[src/rtl/mvu_pkg.sv]
// Shared MVU constants and types.
//   BDBANKA   : result-RAM address width
//   BDBANKW   : result-RAM word width
//   RR_LEN_W  : width of the result-reader block length
//   rr_state_t: result-reader control states
package mvu_pkg;

  localparam int unsigned BDBANKA  = 15;
  localparam int unsigned BDBANKW  = 64;
  localparam int unsigned RR_LEN_W = BDBANKA + 1;

  typedef enum logic [1:0] {
    IDLE  = 2'd0,
    RUN   = 2'd1,
    DRAIN = 2'd2,
    FIN   = 2'd3
  } rr_state_t;

endpackage

[src/rtl/barvinn_sync_fifo.sv]
// Synchronous FIFO with registered empty/full flags and an occupancy count.
//   clk, rst_n : clock, async active-low reset
//   push/wdata : write strobe and data
//   pop/rdata  : read strobe; rdata shows the head entry while non-empty
//   empty/full : status flags
//   count      : number of stored entries (0..DEPTH)
// DEPTH must be a power of 2 so the pointers wrap naturally.
module barvinn_sync_fifo #(
  parameter int unsigned WIDTH = 64,
  parameter int unsigned DEPTH = 4,
  localparam int unsigned CNT_W = $clog2(DEPTH) + 1
) (
  input  logic             clk,
  input  logic             rst_n,
  input  logic             push,
  input  logic [WIDTH-1:0] wdata,
  input  logic             pop,
  output logic [WIDTH-1:0] rdata,
  output logic             empty,
  output logic             full,
  output logic [CNT_W-1:0] count
);

  localparam int unsigned PTR_W = (DEPTH > 1) ? $clog2(DEPTH) : 1;

  logic [WIDTH-1:0] mem [DEPTH];
  logic [PTR_W-1:0] wr_ptr;
  logic [PTR_W-1:0] rd_ptr;
  logic [CNT_W-1:0] count_nx;

  // Storage is not reset; only the pointers define what is valid.
  always_ff @(posedge clk) begin
    if (push) begin
      mem[wr_ptr] <= wdata;
    end
  end

  assign rdata = mem[rd_ptr];

  always_comb begin
    count_nx = count + CNT_W'(push) - CNT_W'(pop);
  end

  always_ff @(posedge clk or negedge rst_n) begin
    if (!rst_n) begin
      wr_ptr <= '0;
      rd_ptr <= '0;
      count  <= '0;
      empty  <= 1'b1;
      full   <= 1'b0;
    end else begin
      if (push) begin
        wr_ptr <= wr_ptr + PTR_W'(1);
      end
      if (pop) begin
        rd_ptr <= rd_ptr + PTR_W'(1);
      end
      count <= count_nx;
      empty <= (count_nx == '0);
      full  <= (count_nx == CNT_W'(DEPTH));
    end
  end

endmodule

[src/rtl/mvu_result_reader.sv]
// Result-RAM read-back engine: reads len words starting at baddr over the
// rdc_* port and streams each word out as DATA_W/XLEN XLEN-bit slices,
// least-significant first. Requests are credit-limited against the
// read-data FIFO so output backpressure never drops returned data.
//   clk, rst_n        : clock, async active-low reset
//   start, baddr, len : command (accepted only in idle)
//   busy, done        : transfer in progress / one-cycle completion pulse
//   rdc_en, rdc_addr  : read request (address held until granted)
//   rdc_grnt          : request accepted when high with rdc_en
//   rdc_word          : read data, RD_LAT cycles after acceptance
//   o_valid, o_ready, o_word : output stream
module mvu_result_reader
  import mvu_pkg::*;
#(
  parameter int unsigned ADDR_W     = BDBANKA,
  parameter int unsigned DATA_W     = BDBANKW,
  parameter int unsigned XLEN       = 32,
  parameter int unsigned RD_LAT     = 2,
  parameter int unsigned FIFO_DEPTH = 4
) (
  input  logic              clk,
  input  logic              rst_n,
  input  logic              start,
  input  logic [ADDR_W-1:0] baddr,
  input  logic [ADDR_W:0]   len,
  output logic              busy,
  output logic              done,
  output logic              rdc_en,
  output logic [ADDR_W-1:0] rdc_addr,
  input  logic              rdc_grnt,
  input  logic [DATA_W-1:0] rdc_word,
  output logic              o_valid,
  input  logic              o_ready,
  output logic [XLEN-1:0]   o_word
);

  localparam int unsigned LEN_W  = ADDR_W + 1;
  localparam int unsigned NSLICE = DATA_W / XLEN;
  localparam int unsigned IDX_W  = (NSLICE > 1) ? $clog2(NSLICE) : 1;
  localparam int unsigned CNT_W  = $clog2(FIFO_DEPTH) + 1;

  rr_state_t state;
  rr_state_t state_nx;

  logic [ADDR_W-1:0] addr;
  logic [LEN_W-1:0]  remaining;
  logic [LEN_W-1:0]  remaining_nx;
  logic [LEN_W-1:0]  len_q;
  logic [LEN_W-1:0]  ret_cnt;
  logic [RD_LAT-1:0] pipe_v;
  logic [CNT_W-1:0]  inflight;
  logic [CNT_W-1:0]  inflight_nx;
  logic [CNT_W-1:0]  occ_nx;
  logic [CNT_W:0]    credit_nx;

  logic              start_acc;
  logic              accept;
  logic              pipe_out;
  logic              hs;
  logic              last_slice;
  logic              ser_free;
  logic              bypass;
  logic              ser_load;
  logic [DATA_W-1:0] load_word;
  logic              rdc_en_nx;
  logic              busy_nx;
  logic              done_nx;

  logic              fifo_push;
  logic              fifo_pop;
  logic [DATA_W-1:0] fifo_rdata;
  logic              fifo_empty;
  logic              fifo_full;
  logic [CNT_W-1:0]  fifo_count;

  logic              ser_full;
  logic [DATA_W-1:0] ser_sh;
  logic [IDX_W-1:0]  idx;

  assign rdc_addr = addr;
  assign o_valid  = ser_full;
  assign o_word   = ser_sh[XLEN-1:0];

  barvinn_sync_fifo #(
    .WIDTH (DATA_W),
    .DEPTH (FIFO_DEPTH)
  ) u_fifo (
    .clk   (clk),
    .rst_n (rst_n),
    .push  (fifo_push),
    .wdata (rdc_word),
    .pop   (fifo_pop),
    .rdata (fifo_rdata),
    .empty (fifo_empty),
    .full  (fifo_full),
    .count (fifo_count)
  );

  // Handshakes, serializer refill and credit bookkeeping.
  // A returning word goes straight into an idle serializer when the FIFO
  // is empty, which saves a cycle on the first word of every burst.
  always_comb begin
    start_acc    = start && (state == IDLE);
    accept       = rdc_en && rdc_grnt;
    pipe_out     = pipe_v[RD_LAT-1];
    hs           = ser_full && o_ready;
    last_slice   = (idx == IDX_W'(NSLICE - 1));
    ser_free     = !ser_full || (hs && last_slice);
    fifo_pop     = ser_free && !fifo_empty;
    bypass       = ser_free && fifo_empty && pipe_out;
    fifo_push    = pipe_out && !bypass;
    ser_load     = fifo_pop || bypass;
    load_word    = fifo_pop ? fifo_rdata : rdc_word;
    remaining_nx = start_acc ? len : (remaining - LEN_W'(accept));
    inflight_nx  = start_acc ? '0 : (inflight + CNT_W'(accept) - CNT_W'(pipe_out));
    occ_nx       = fifo_count + CNT_W'(fifo_push) - CNT_W'(fifo_pop);
    credit_nx    = (CNT_W+1)'(inflight_nx) + (CNT_W+1)'(occ_nx);
  end

  // Next state plus next values of the registered control outputs.
  always_comb begin
    state_nx  = state;
    rdc_en_nx = 1'b0;
    busy_nx   = 1'b0;
    done_nx   = 1'b0;
    case (state)
      IDLE: begin
        if (start) begin
          state_nx = (len != '0) ? RUN : FIN;
        end
      end
      RUN: begin
        if (accept && (remaining == LEN_W'(1))) begin
          state_nx = DRAIN;
        end
      end
      DRAIN: begin
        // All data returned, nothing buffered, last slice leaving now.
        if ((ret_cnt == len_q) && fifo_empty && ser_free) begin
          state_nx = FIN;
        end
      end
      FIN: begin
        state_nx = IDLE;
      end
      default: begin
        state_nx = IDLE;
      end
    endcase
    rdc_en_nx = (state_nx == RUN) && (remaining_nx != '0) &&
                (credit_nx < (CNT_W+1)'(FIFO_DEPTH));
    busy_nx   = (state_nx == RUN) || (state_nx == DRAIN);
    done_nx   = (state_nx == FIN);
  end

  // Control, request and return-tracking registers.
  always_ff @(posedge clk or negedge rst_n) begin
    if (!rst_n) begin
      state     <= IDLE;
      addr      <= '0;
      remaining <= '0;
      len_q     <= '0;
      ret_cnt   <= '0;
      pipe_v    <= '0;
      inflight  <= '0;
      rdc_en    <= 1'b0;
      busy      <= 1'b0;
      done      <= 1'b0;
    end else begin
      state     <= state_nx;
      remaining <= remaining_nx;
      inflight  <= inflight_nx;
      rdc_en    <= rdc_en_nx;
      busy      <= busy_nx;
      done      <= done_nx;
      if (start_acc) begin
        addr    <= baddr;
        len_q   <= len;
        ret_cnt <= '0;
        pipe_v  <= '0;
      end else begin
        if (accept) begin
          addr <= addr + ADDR_W'(1);
        end
        if (pipe_out) begin
          ret_cnt <= ret_cnt + LEN_W'(1);
        end
        pipe_v <= (pipe_v << 1) | RD_LAT'(accept);
      end
    end
  end

  // Serializer: a shift register so o_word is always its low slice.
  always_ff @(posedge clk or negedge rst_n) begin
    if (!rst_n) begin
      ser_full <= 1'b0;
      ser_sh   <= '0;
      idx      <= '0;
    end else if (ser_load) begin
      ser_full <= 1'b1;
      ser_sh   <= load_word;
      idx      <= '0;
    end else if (hs) begin
      if (last_slice) begin
        ser_full <= 1'b0;
      end else begin
        ser_sh <= ser_sh >> XLEN;
        idx    <= idx + IDX_W'(1);
      end
    end
  end

  // The credit rule must keep the FIFO from ever overflowing.
  a_no_overflow: assert property (@(posedge clk) disable iff (!rst_n)
    !(fifo_push && fifo_full));

endmodule

[config.mk]
export PLATFORM = ihp-sg13g2
export DESIGN_NAME = mvu_result_reader
export DESIGN_NICKNAME = d
export VERILOG_FILES = /design/src/rtl/mvu_pkg.sv /design/src/rtl/barvinn_sync_fifo.sv /design/src/rtl/mvu_result_reader.sv
export SDC_FILE = /design/constraint.sdc
export NUM_CORES = 1
export LEC_CHECK = 0
export ABC_AREA = 1
export BUFFER_PORTS_ARGS = -buffer_cell sg13g2_buf_2
export CAP_MARGIN = 15
export CORE_UTILIZATION = 60
export CTS_CLUSTER_DIAMETER = 120
export DETAILED_ROUTE_END_ITERATION = 8
export PLACE_DENSITY_LB_ADDON = 0.05
export SETUP_SLACK_MARGIN = 0.05
export SLEW_MARGIN = 30
export SYNTH_ARGS = -nofsm -noshare
export SYNTH_HDL_FRONTEND = slang
export SYNTH_HIERARCHICAL = 1
export SYNTH_SLANG_ARGS = --single-unit
[constraint.sdc]
create_clock -name clk -period 2.4 [get_ports clk]
set_clock_uncertainty 0.1 [all_clocks]
set_input_delay 0.72 -clock clk [delete_from_list [all_inputs] [get_ports clk]]
set_output_delay 0.72 -clock clk [all_outputs]
set_load 0.05 [all_outputs]
== Word-level counts from Yosys, hierarchy flattened ==
Memory sizes are Yosys's and may differ from the RTL's.
Cells that the tools add are included.

* Register bits: 147
* Memory bits (writable): 256
* Input port bits: 100
* Output and inout port bits: 51
* Word-level logic and storage cells: 93
* Memories: 1

* Add/subtract/negate cells: 11
* Order comparisons: 1
* Equality and inequality tests: 9
* Muxes and demuxes: 24
* Bitwise operators: 1
* Reductions and logical operators: 29

{| class="wikitable"
|+ Memory list
! memory !! depth !! width !! rd ports !! clocked after Yosys merged registers in !! write ports !! RTL line !! RTL
|-
| u_fifo.mem || 4 || 64 || 1 || 0 || 1 || barvinn_sync_fifo.sv:26 || <nowiki>logic [WIDTH-1:0] mem [DEPTH];</nowiki>
|}

{| class="wikitable"
|+ Operators with widths
! cell !! number
|-
| 64-bit 2-to-1 mux || 4
|-
| 16-bit 2-to-1 mux || 3
|-
| 16-bit nonzero test || 2
|-
| 15-bit 2-to-1 mux || 2
|-
| 16-bit by 1-bit adder with 16-bit output, second input constant || 1
|-
| 16-bit by 1-bit == test with 1-bit output, second input constant || 1
|-
| 16-bit == test || 1
|-
| 16-bit by 1-bit subtractor with 16-bit output || 1
|-
| 15-bit by 1-bit adder with 15-bit output, second input constant || 1
|-
| 1-bit logical AND || 13
|-
| 2-bit 2-to-1 mux || 5
|-
| 2-bit == test, second input constant || 4
|-
| 1-bit 2-to-1 mux || 8
|-
| 2-bit case mux with 4 select lines || 1
|-
| 2-bit nonzero test || 4
|-
| 3-bit by 1-bit adder with 3-bit output || 2
|-
| 3-bit by 1-bit subtractor with 3-bit output || 2
|-
| 2-bit by 1-bit adder with 2-bit output, second input constant || 2
|-
| 3-bit by 3-bit adder with 4-bit output || 1
|-
| 2-bit by 1-bit == test with 1-bit output, second input constant || 2
|-
| 4-bit by 3-bit less-than comparator with 1-bit output, second input constant || 1
|-
| 2-bit AND reduction || 2
|-
| 1-bit zero test || 3
|-
| 3-bit zero test || 1
|-
| other kinds (6) || 8
|}

== Longest topological paths before layout ==
Gate-level depths: netlist of run 1.

* Word-level depth: 12
* Gate-level depth with buffers: 16
* Gate-level depth less buffers: 14

== Cells and area by module ==
Netlist of run 1, hierarchy kept.

{| class="wikitable"
|+ By module, submodules not included
! module !! instances !! cells each !! area an instance (um^2) !! seq. area each (um^2)
|-
| barvinn_sync_fifo || 1 || 1303 || 22242.1 || 12982.0
|-
| mvu_result_reader || 1 || 947 || 13559.0 || 6809.4
|}

== Worst setup path after synthesis of run 1 ==
OpenSTA, ideal clock, no wires.

* Path kind: input to register
* From: in o_ready
* To: reg u_fifo/full (netlist name)
* Library setup time: 0.119 ns
* Arrival: 2.019 ns
* Data required time: 2.181 ns
* Slack: 0.162 ns
* Stages: 14
* Path buffers: 3
* Path through: inv_1 nand2_1 nand2_1 inv_1 nand2_1 inv_1 buf_1 buf_1 buf_8 xnor2_1 nor2_2 xnor2_1 nor2_2 nor2b_2

{| class="wikitable"
|+ RTL lines
! item !! RTL line !! RTL
|-
| start: declaration || mvu_result_reader.sv:33 || <nowiki>input logic o_ready,</nowiki>
|}

== Final worst setup path of run 1 ==
* From: in o_ready
* To: mem u_fifo.mem[2][39]

* Longest elaborated chain between the ends: 9

{| class="wikitable"
|+ Ends and longest elaborated chain
! item !! RTL line !! RTL
|-
| 1-bit logical AND || mvu_result_reader.sv:106 || <nowiki>hs = ser_full && o_ready;</nowiki>
|-
| 1-bit logical AND || mvu_result_reader.sv:108 || <nowiki>ser_free = !ser_full || (hs && last_slice);</nowiki>
|-
| 1-bit logical OR || mvu_result_reader.sv:108 ||
|-
| 1-bit logical AND (2 in series) || mvu_result_reader.sv:110 || <nowiki>bypass = ser_free && fifo_empty && pipe_out;</nowiki>
|-
| 1-bit zero test || mvu_result_reader.sv:111 || <nowiki>fifo_push = pipe_out && !bypass;</nowiki>
|-
| 1-bit logical AND || mvu_result_reader.sv:111 ||
|-
| via fifo_push || mvu_result_reader.sv:69 || <nowiki>logic fifo_push;</nowiki>
|-
| 1-bit 2-to-1 mux || barvinn_sync_fifo.sv:33 || <nowiki>if (push) begin</nowiki>
|-
| 1-bit 2-to-1 mux (not written as such) || barvinn_sync_fifo.sv:34 || <nowiki>mem[wr_ptr] <= wdata;</nowiki>
|-
| end: declaration || barvinn_sync_fifo.sv:26 ||
|}

The timed path passes the listed nets, and every way through them passes these cells.

==> impl_results.md, run 1 <==
* Run status: complete, no violations
* Final period util at 82.79%
* Clk buf depth at 3
* Final Util at 70.98%
* F_max at 503.3 MHz
* Required @ worst endpoint at 2.49 ns
* CTS tree: built
* Port bufs at 150
* Metal4 routed WL at 2705 um
* Post-CTS sizing at 0
* Routed Antenna Nets at 0
* Top Ports at 151
* Final Wtd Congestion at 0.4974
* Core Area at 58,870 um^2
* Post-Syn Area per Cell at approximately 16 um^2
* Clock Root Buffer: buf_8
* Wl on Metal2 at about 37,000 um
* Drt total wl at 74,280 um
* Post-detail-place hpwl at 58,100 um
* Area grow syn2layout at 16.92%
* Ys Warns at 4
* RSZ-0062 raised after global routing: no
* Die footprint at 77,880 um^2
* DR WL/cell at 26.48 um
* Mapped Area at 35,740 um^2
* Max-capacitance violation count at 0
* Worst-Margin Slew at approximately 0.44 ns
* DRT iter0 DRCs at 889
* Die W at 279.1 um
* Tap cells at 0
* # clock sinks at 403
* Starting Density at roughly three fifths
* CP startpoint kind: input pin
* Metal3 wire length at 34,560 um
* Crit-path cells: buf_2 > inv_1 > nand2_1 > nand2_1 > nor2_1 > nor2_1 > inv_4 > nor2_2 > nand2_2 > buf_2 > buf_1 > o21ai_1
* Global Route Usage Sum at 12.24%
* WS Path Type: in2reg
* Row cnt at 64
* Critical path capture point type: flop
* TritonCTS buffer count at 60
* Slew margin rel. at 82.36%
* Filler instances at 2,789
* CTS Hold Bufs at 0
* Worst path slowest cell: nor2_1
* Crit path max fanout at 8
* Pwr per Cell Area at 617.6 nW/um^2
* Clock transition at path regs at 0.03 ns
* Max-fanout violation count at 0
* Number of global-route vias before repair at 16,765
* TritonRoute pass-1 iters at 5
* Crit path largest cell delay at 0.24 ns
* Nets@finish at slightly below 3,000
* VDD IR-drop max at 0.01056 V
* Finished Cell Area at 41,790 um^2
* First-pass GRT wire length at roughly 110,000 um
* Share of cells above drive strength 1 at 9.947%
* Hold Violations, Final at 0
* Setup violators final at 0
* Largest net degree at the start of global routing at 9
* DIE HEIGHT at 279.1 um
* CP arrival at 2.08 ns
* Pwr Total at 25,810 uW
* Number of antenna violations at the first check in global routing at 0
* Placed cell areas at 38,990 um^2
* Period minus WS final at 1.987 ns
* Antenna diodes at 0
* Slew Viols, Final at 0
* Vias/cell at 5.935
* Setup bufs post-CTS at 0
* Worst Hold Class: reg2reg
* Post-Syn Instances at 2,248
* Leakage power at around 1.3 uW
* Setup TNS Final at 0 ns
* Htree depth at 3
* Remaining global-route overflow at 0
* DR vias at between 15,000 and 20,000
* DRC viols at 0
* Clk Latency, worst-skew pair at 0.34 ns
-- metrics by stage --
step           hold WS [ns]  instances  setup slack, ns
6_report             0.1661       2805           0.4131
5_1_grt              0.1747       2805           0.3265
4_1_cts              0.1644       2805           0.4545
3_5_place_dp         0.1565       2739           0.1047
3_3_place_gp         0.1492       2739           0.1787
2_1_floorplan        0.1464       2503           0.1936
-- critical path, delay by kind of cell --
| family | cells | cell delay, ns |
|---|---|---|
| simple gates | 6 | 0.69 |
| buf+inv | 5 | 0.52 |
| compound gates | 1 | 0.14 |
-- power by group --
part | internal, uW | total [uW] | switching, uW
sequential | 13000 | 14100 | 1180
combinational | 2120 | 6030 | 3910
clock | 3700 | 5650 | 1950
total | 18800 | 25800 | 7030
-- layout by cell type (no fill, tap or decap), drive strengths merged --
cell type	instances
nor3	25
xnor2	24
inv	193
nor2	76
tiehi	256
a21oi	199
xor2	11
o21ai	383
dfrbpq	403
and3	2
nand2b	24
nor4	8
and2	3
a21o	7
buf	486
nand4	11
a22oi	111
nand3	29
or2	1
nor2b	23
nand2	530
-- path summary, 6_finish.rpt --
kind                                               from  depth (start not counted)  slack, ns                     endpoint
worst min-delay path                pipe_v[0]$_DFF_PN0_                          1       0.17          pipe_v[1]$_DFF_PN0_
worst min register to register      pipe_v[0]$_DFF_PN0_                          1       0.17          pipe_v[1]$_DFF_PN0_
worst max-delay path                            o_ready                         12       0.41  u_fifo/mem[2][39]$_DFFE_PP_
worst max register to register  rdc_addr[0]$_DFFE_PN0P_                         10       0.52     rdc_addr[14]$_DFFE_PN0P_
max in group asynchronous                         rst_n                          4       1.03              idx$_DFFE_PN0P_
min in group asynchronous                         rst_n                          2       0.75       remaining[4]$_DFF_PN0_
-- registers in the layout (all words and copies together) (netlist names), 3 cells and up --
signal and flops:
ser_sh 64, u_fifo/count 3, u_fifo/mem 256, ret_cnt 16, rdc_addr 15, remaining 16
len_q 16, inflight 3
-- layer usage --
layer	global-route usage, %	vias to the layer above	share of wire, %
Metal5	0	-	0.12
Metal4	0.4041	13	3.6
Metal3	20.94	455	47
Metal2	28.28	7569	50
Metal1	-	8610	-
-- cell type report --
cell class	count	area (um^2)	area share, %
repair buffers	420	3565	8.531
flip-flops and latches	403	19740	47.24
clock buffers	66	2798	6.695
tie cells	256	1858	4.446
multi-input cells	1467	12760	30.54
inverters	193	1063	2.544
Note: power is estimated with default switching activity, not from simulation.
==> inputs of run 2 (changes only) <==
--- a/config.mk
+++ b/config.mk
@@ -8,7 +8,7 @@
 export ABC_AREA = 1
 export BUFFER_PORTS_ARGS = -buffer_cell sg13g2_buf_2
 export CAP_MARGIN = 15
-export CORE_UTILIZATION = 60
+export CORE_UTILIZATION = 54
 export CTS_CLUSTER_DIAMETER = 120
 export DETAILED_ROUTE_END_ITERATION = 8
 export PLACE_DENSITY_LB_ADDON = 0.05
==> constraint.sdc (replaced) <==
create_clock -name clk -period 1.8 [get_ports clk]
set_clock_uncertainty 0.1 [all_clocks]
set_input_delay 0.54 -clock clk [delete_from_list [all_inputs] [get_ports clk]]
set_output_delay 0.54 -clock clk [all_outputs]
set_load 0.05 [all_outputs]
==> impl_results.md, run 2 (synthesized netlist as in run 1, its figures left out) <==
* DRC viols at 0
* Tap cells at 0
* CP startpoint: rdc_addr[0]$_DFFE_PN0P_
* Metal3 Usage GRT at about 20%
* Top Ports at around 150
* Nets@finish at a little under 3,000
* Wl on Metal2 at roughly 37,000 um
* Vias/cell at 5.801
* Placed cells at 2,808
* Slew Viols, Final at 0
* PnR worst setup slack at about 0.17 ns
* Slew margin rel. at between 80 and 90%
* Worst R2R Setup Slack at 0.17 ns
* DR vias at 16,683
* R2R depth at 10
* Antenna diodes at 0
* Post-Layout Cell Count at 2,876
* Row cnt at 67
* CP arrival at 1.75 ns
* Drt total wl at 74,380 um
* Hold Violations, Final at 0
* Pwr per Cell Area at 805.2 nW/um^2
* Final Wtd Congestion at around 0.48
* DR WL/cell at 25.86 um
* Worst slack at placement at -0.1093 ns
* Worst path slowest cell: dfrbpq_1
* Worst-Margin Slew at between 0.3 and 0.4 ns
* RSZ-0062 raised after global routing: yes
* Setup violators final at 0
* Htree depth at 3
* First-pass GRT wire length at 115,600 um
* Area grow syn2layout at 20.86%
* Crit-path cells: nand2_2 > nor3_2 > nand4_1 > nor3_2 > nand3_1 > nor3_2 > nand2_2 > nand2b_2 > nand3_1 > nand3_1
* HP Start: pipe_v[0]$_DFF_PN0_
* Clk buf depth at 3
* Share of cells above drive strength 1 at 12.87%
* Clk Latency, worst-skew pair at 0.34 ns
* Gr busiest metal: Metal2
* Largest net degree at the start of global routing at 9
* Routed Antenna Nets at 0
* Die W at 292.3 um
* DIE HEIGHT at 292.3 um
* Max-fanout violation count at 0
* CP startpoint kind: flop
* Most common cell after layout, fill and taps aside: nand2_1
* Required @ worst endpoint at 1.92 ns
* Metal3 wire length at 35,510 um
* Reg2reg start: rdc_addr[0]$_DFFE_PN0P_
* Leakage power at about 1.6 uW
* Clock transition at path regs at 0.03 ns
* Hold path depth at 1
* Biggest regs: u_fifo/mem x256, ser_sh x64
* CTS tree: built
* F_max at 613.8 MHz
* R2r endpoint: rdc_addr[14]$_DFFE_PN0P_
* GRT Metal2 Usage at 26.10%
* Max-capacitance violation count at 0
* Crit path largest cell delay at about 0.24 ns
* Leading cell types in the layout, fill and taps excluded: 520 x nand2_1, 403 x dfrbpq_1, 383 x o21ai_1
* Number of global-route vias before repair at between 15,000 and 20,000
* Number of flip-flops in the largest register at 256
* Starting Density at a little over half
* Post-detail-place hpwl at 58,580 um
* Number of antenna violations at the first check in global routing at 0
* DRT iter0 DRCs at 875
* Crit path max fanout at 5
* Core Area at 65,040 um^2
* Die footprint at about 85,000 um^2
* Worst Hold Endpoint: pipe_v[1]$_DFF_PN0_
* Clock Root Buffer: buf_8
* Final period util at around nine tenths
* WS Path Type: reg2reg
* Remaining global-route overflow at 0
* Worst Hold Class: reg2reg
* Global Route Usage Sum at 11.30%
* Metal4 routed WL at 1672 um
* Period minus WS final at 1.629 ns
* Port bufs at 150
* Critical path capture point type: flop
* TritonRoute pass-1 iters at 5
* Metal4 usage at less than 1%
* TritonCTS buffer count at 60
* # clock sinks at 403
* Run status: complete, no violations
* Largest register by flop count: u_fifo/mem
* VDD IR-drop max at 0.03444 V
==> run 2: changes by cell type in the layout (fill, tap and decap cells not counted), sizes merged <==
cell  previous run  this run
buf            486       557
==> run 2: power breakdown <==
| part | switching [uW] | internal [uW] |
|---|---|---|
| Combinational | 5210 | 3160 |
| Sequential | 1580 | 17300 |
| Clock | 2630 | 4930 |
==> run 2: worst max-delay path, delay by kind of cell (launching register included) <==
family | cells | cell delay, ns
AND/OR/NAND/NOR | 10 | 1.17
flip-flops | 1 | 0.24
==> run 2: repair_timing <==
action	CTS	global route
endpoints found under the setup margin	0	6
hold buffers	0	0
setup buffers	0	2
resized for setup	0	2
endpoints found under the hold margin	0	0
==> run 2: metal layers <==
layer | vias to the layer above | share of wire (%)
Metal1 | 8761 | -
Metal2 | 7612 | 50
Metal3 | 308 | 48
Metal4 | 2 | 2.2
Metal5 | - | 0.017
==> run 2: layout make-up <==
| cell class | count | area (um^2) |
|---|---|---|
| sequential | 403 | 19740 |
| fill | 3252 | 21840 |
| inverter | 193 | 1067 |
| timing repair buffer | 491 | 4952 |
| tie | 256 | 1858 |
| clock buffer | 66 | 2798 |
| multi-input combinational | 1467 | 12780 |
==> run 2: worst max-delay path by stage <==
stage,to,slack [ns],cells after the start
final,rdc_addr[14]$_DFFE_PN0P_,0.17,10
after global routing,rdc_addr[14]$_DFFE_PN0P_,0.01,9
after CTS,rdc_addr[14]$_DFFE_PN0P_,0.10,10
after detailed placement,u_fifo/mem[2][11]$_DFFE_PP_,-0.11,13
after global placement,rdc_en$_DFF_PN0_,-0.08,11
after floorplan,rdc_en$_DFF_PN0_,0.02,14
==> run 2: metrics by stage <==
stage | util, % | setup TNS [ns] | cell area [um^2] | hold WS (ns) | power [uW]
2_1_floorplan | - | 0 | 37650 | 0.1464 | 24220
5_1_grt | 66.42 | 0 | 43200 | 0.1713 | 36400
6_report | 66.42 | 0 | 43200 | 0.1619 | 34790
4_1_cts | 66.39 | 0 | 43180 | 0.1661 | 34800
3_3_place_gp | 62.09 | -1.661 | 40380 | 0.1621 | 26970
3_5_place_dp | 62.09 | -6.055 | 40380 | 0.1586 | 27230
==> inputs of run 3 (changes only) <==
--- a/config.mk
+++ b/config.mk
@@ -11,6 +11,7 @@
 export CORE_UTILIZATION = 54
 export CTS_CLUSTER_DIAMETER = 120
 export DETAILED_ROUTE_END_ITERATION = 8
+export MAX_ROUTING_LAYER = Metal4
 export PLACE_DENSITY_LB_ADDON = 0.05
 export SETUP_SLACK_MARGIN = 0.05
 export SLEW_MARGIN = 30
==> impl_results.md, run 3 (synthesized netlist as in run 1, its figures left out) <==
* Run status: complete, no violations
* Pwr per Cell Area at 805.3 nW/um^2
* Top Ports at between 150 and 200
* DR vias at 16,719
* Core Area at around 65,000 um^2
* Max-capacitance violation count at 0
* Share of cells above drive strength 1 at around an eighth
* Setup TNS Final at 0 ns
* CP startpoint kind: flop
* Antenna diodes at 0
* Leading cell types in the layout, fill and taps excluded: 520 x nand2_1, 403 x dfrbpq_1, 383 x o21ai_1
* First-pass GRT wire length at ~120,000 um
* Worst Hold Class: reg2reg
* Metal3 wire length at 35,590 um
* Htree depth at 3
* Area grow syn2layout at 20.86%
* DIE HEIGHT at roughly 290 um
* Required @ worst endpoint at ~1.9 ns
* Pwr Total at 34,790 uW
* Number of global-route vias before repair at 17,352
* Slew Viols, Final at 0
* Clk buf depth at 3
* DRC viols at 0
* Max-fanout violation count at 0
* CTS tree: built
* VDD IR-drop max at 0.03463 V
* DR WL/cell at about 26 um
* Hold Violations, Final at 0
* Largest net degree at the start of global routing at 9
* Drt total wl at 74,440 um
* Vias/cell at around 5.8
* Metal4 routed WL at 2122 um
* # clock sinks at 403
* Post-detail-place hpwl at 58,580 um
* Critical path capture point type: flop
* Routed Antenna Nets at 0
* RSZ-0062 raised after global routing: yes
* Most common cell after layout, fill and taps aside: nand2_1
* Number of flip-flops in the largest register at 256
* TritonCTS buffer count at 60
* Die W at about 290 um
* Final Wtd Congestion at 0.5984
* Clk Latency, worst-skew pair at 0.34 ns
* Starting Density at 54.96%
* Final period util at 90.11%
* Leakage power at 1.628 uW
* Number of antenna violations at the first check in global routing at 0
* CP arrival at 1.74 ns
* TritonRoute pass-1 iters at 4
* Crit path max fanout at 5
* Global Route Usage Sum at 15.59%
* F_max at 616.5 MHz
* Row cnt at 67
* Wl on Metal2 at 36,730 um
* Port bufs at 150
* Largest register by flop count: u_fifo/mem
* Biggest regs: u_fifo/mem x256, ser_sh x64
* Remaining global-route overflow at 0
* Slew margin rel. at a little under nine tenths
* Worst-Margin Slew at 0.3463 ns
* Filler instances at 3,252
* CTS Hold Bufs at 0
* Clock transition at path regs at around 0.030 ns
* DRT iter0 DRCs at about 850
* Period minus WS final at 1.622 ns
* Die footprint at approximately 85,000 um^2
* Hold Slack at 0.1620 ns
* Clock Root Buffer: buf_8
* Nets@finish at 2,972
* WS Path Type: reg2reg
* Setup violators final at 0
* Tap cells at 0
## run 3: repair_timing
item / 4_1_cts / 5_1_grt
endpoints found under the setup margin: 0 / 6
setup buffers: 0 / 2
resized for setup: 0 / 2
## run 3: metal layers
layer | GRT usage, % | vias up | part of all wire (%)
Metal5 | - | - | 0
Metal4 | 0.1101 | 0 | 2.9
Metal3 | 19.57 | 351 | 48
Metal2 | 26.08 | 7609 | 49
Metal1 | - | 8759 | -
## run 3: final timing paths
| path | startpoint | endpoint | slack (ns) | cells after the start |
|---|---|---|---|---|
| max | rdc_addr[0]$_DFFE_PN0P_ | rdc_addr[14]$_DFFE_PN0P_ | 0.18 | 10 |
| min | pipe_v[0]$_DFF_PN0_ | pipe_v[1]$_DFF_PN0_ | 0.16 | 1 |
| max reg2reg | rdc_addr[0]$_DFFE_PN0P_ | rdc_addr[14]$_DFFE_PN0P_ | 0.18 | 10 |
| min reg2reg | pipe_v[0]$_DFF_PN0_ | pipe_v[1]$_DFF_PN0_ | 0.16 | 1 |
| max in group asynchronous | rst_n | rdc_addr[11]$_DFFE_PN0P_ | 0.72 | 3 |
| min in group asynchronous | rst_n | len_q[12]$_DFFE_PN0P_ | 0.54 | 2 |
## run 3: report_power, final
group          total, uW  internal (uW)  switching (uW)
logic               8370           3160            5210
registers          18900          17300            1590
clock network       7560           4930            2630
## run 3: area by class of cell
| class | instances | area [um^2] | share of cell area (%) |
|---|---|---|---|
| multi-input combinational | 1467 | 12780 | 29.59 |
| inverter | 193 | 1067 | 2.470 |
| tie | 256 | 1858 | 4.301 |
| sequential | 403 | 19740 | 45.70 |
| clock buffer | 66 | 2798 | 6.476 |
| timing repair buffer | 491 | 4952 | 11.46 |
## run 3: critical path, stage by stage, from the launching register on
cell,delay (ns)
dfrbpq_1,0.24
nand2_2,0.09
nor3_2,0.10
nand4_1,0.19
nor3_2,0.19
nand3_1,0.16
nor3_2,0.18
nand2_2,0.09
nand2b_2,0.04
nand3_1,0.08
nand3_1,0.05
## run 3: per-stage QoR
stage	cells	utilization (%)	worst slack [ns]	instance area, um^2
after global placement	2808	62.09	-0.07559	40380
after detailed placement	2808	62.09	-0.1093	40380
final	2876	66.42	0.1780	43200
after CTS	2874	66.39	0.1002	43180
after floorplan	2503	-	0.01810	37650
after global routing	2876	66.42	0.008303	43200
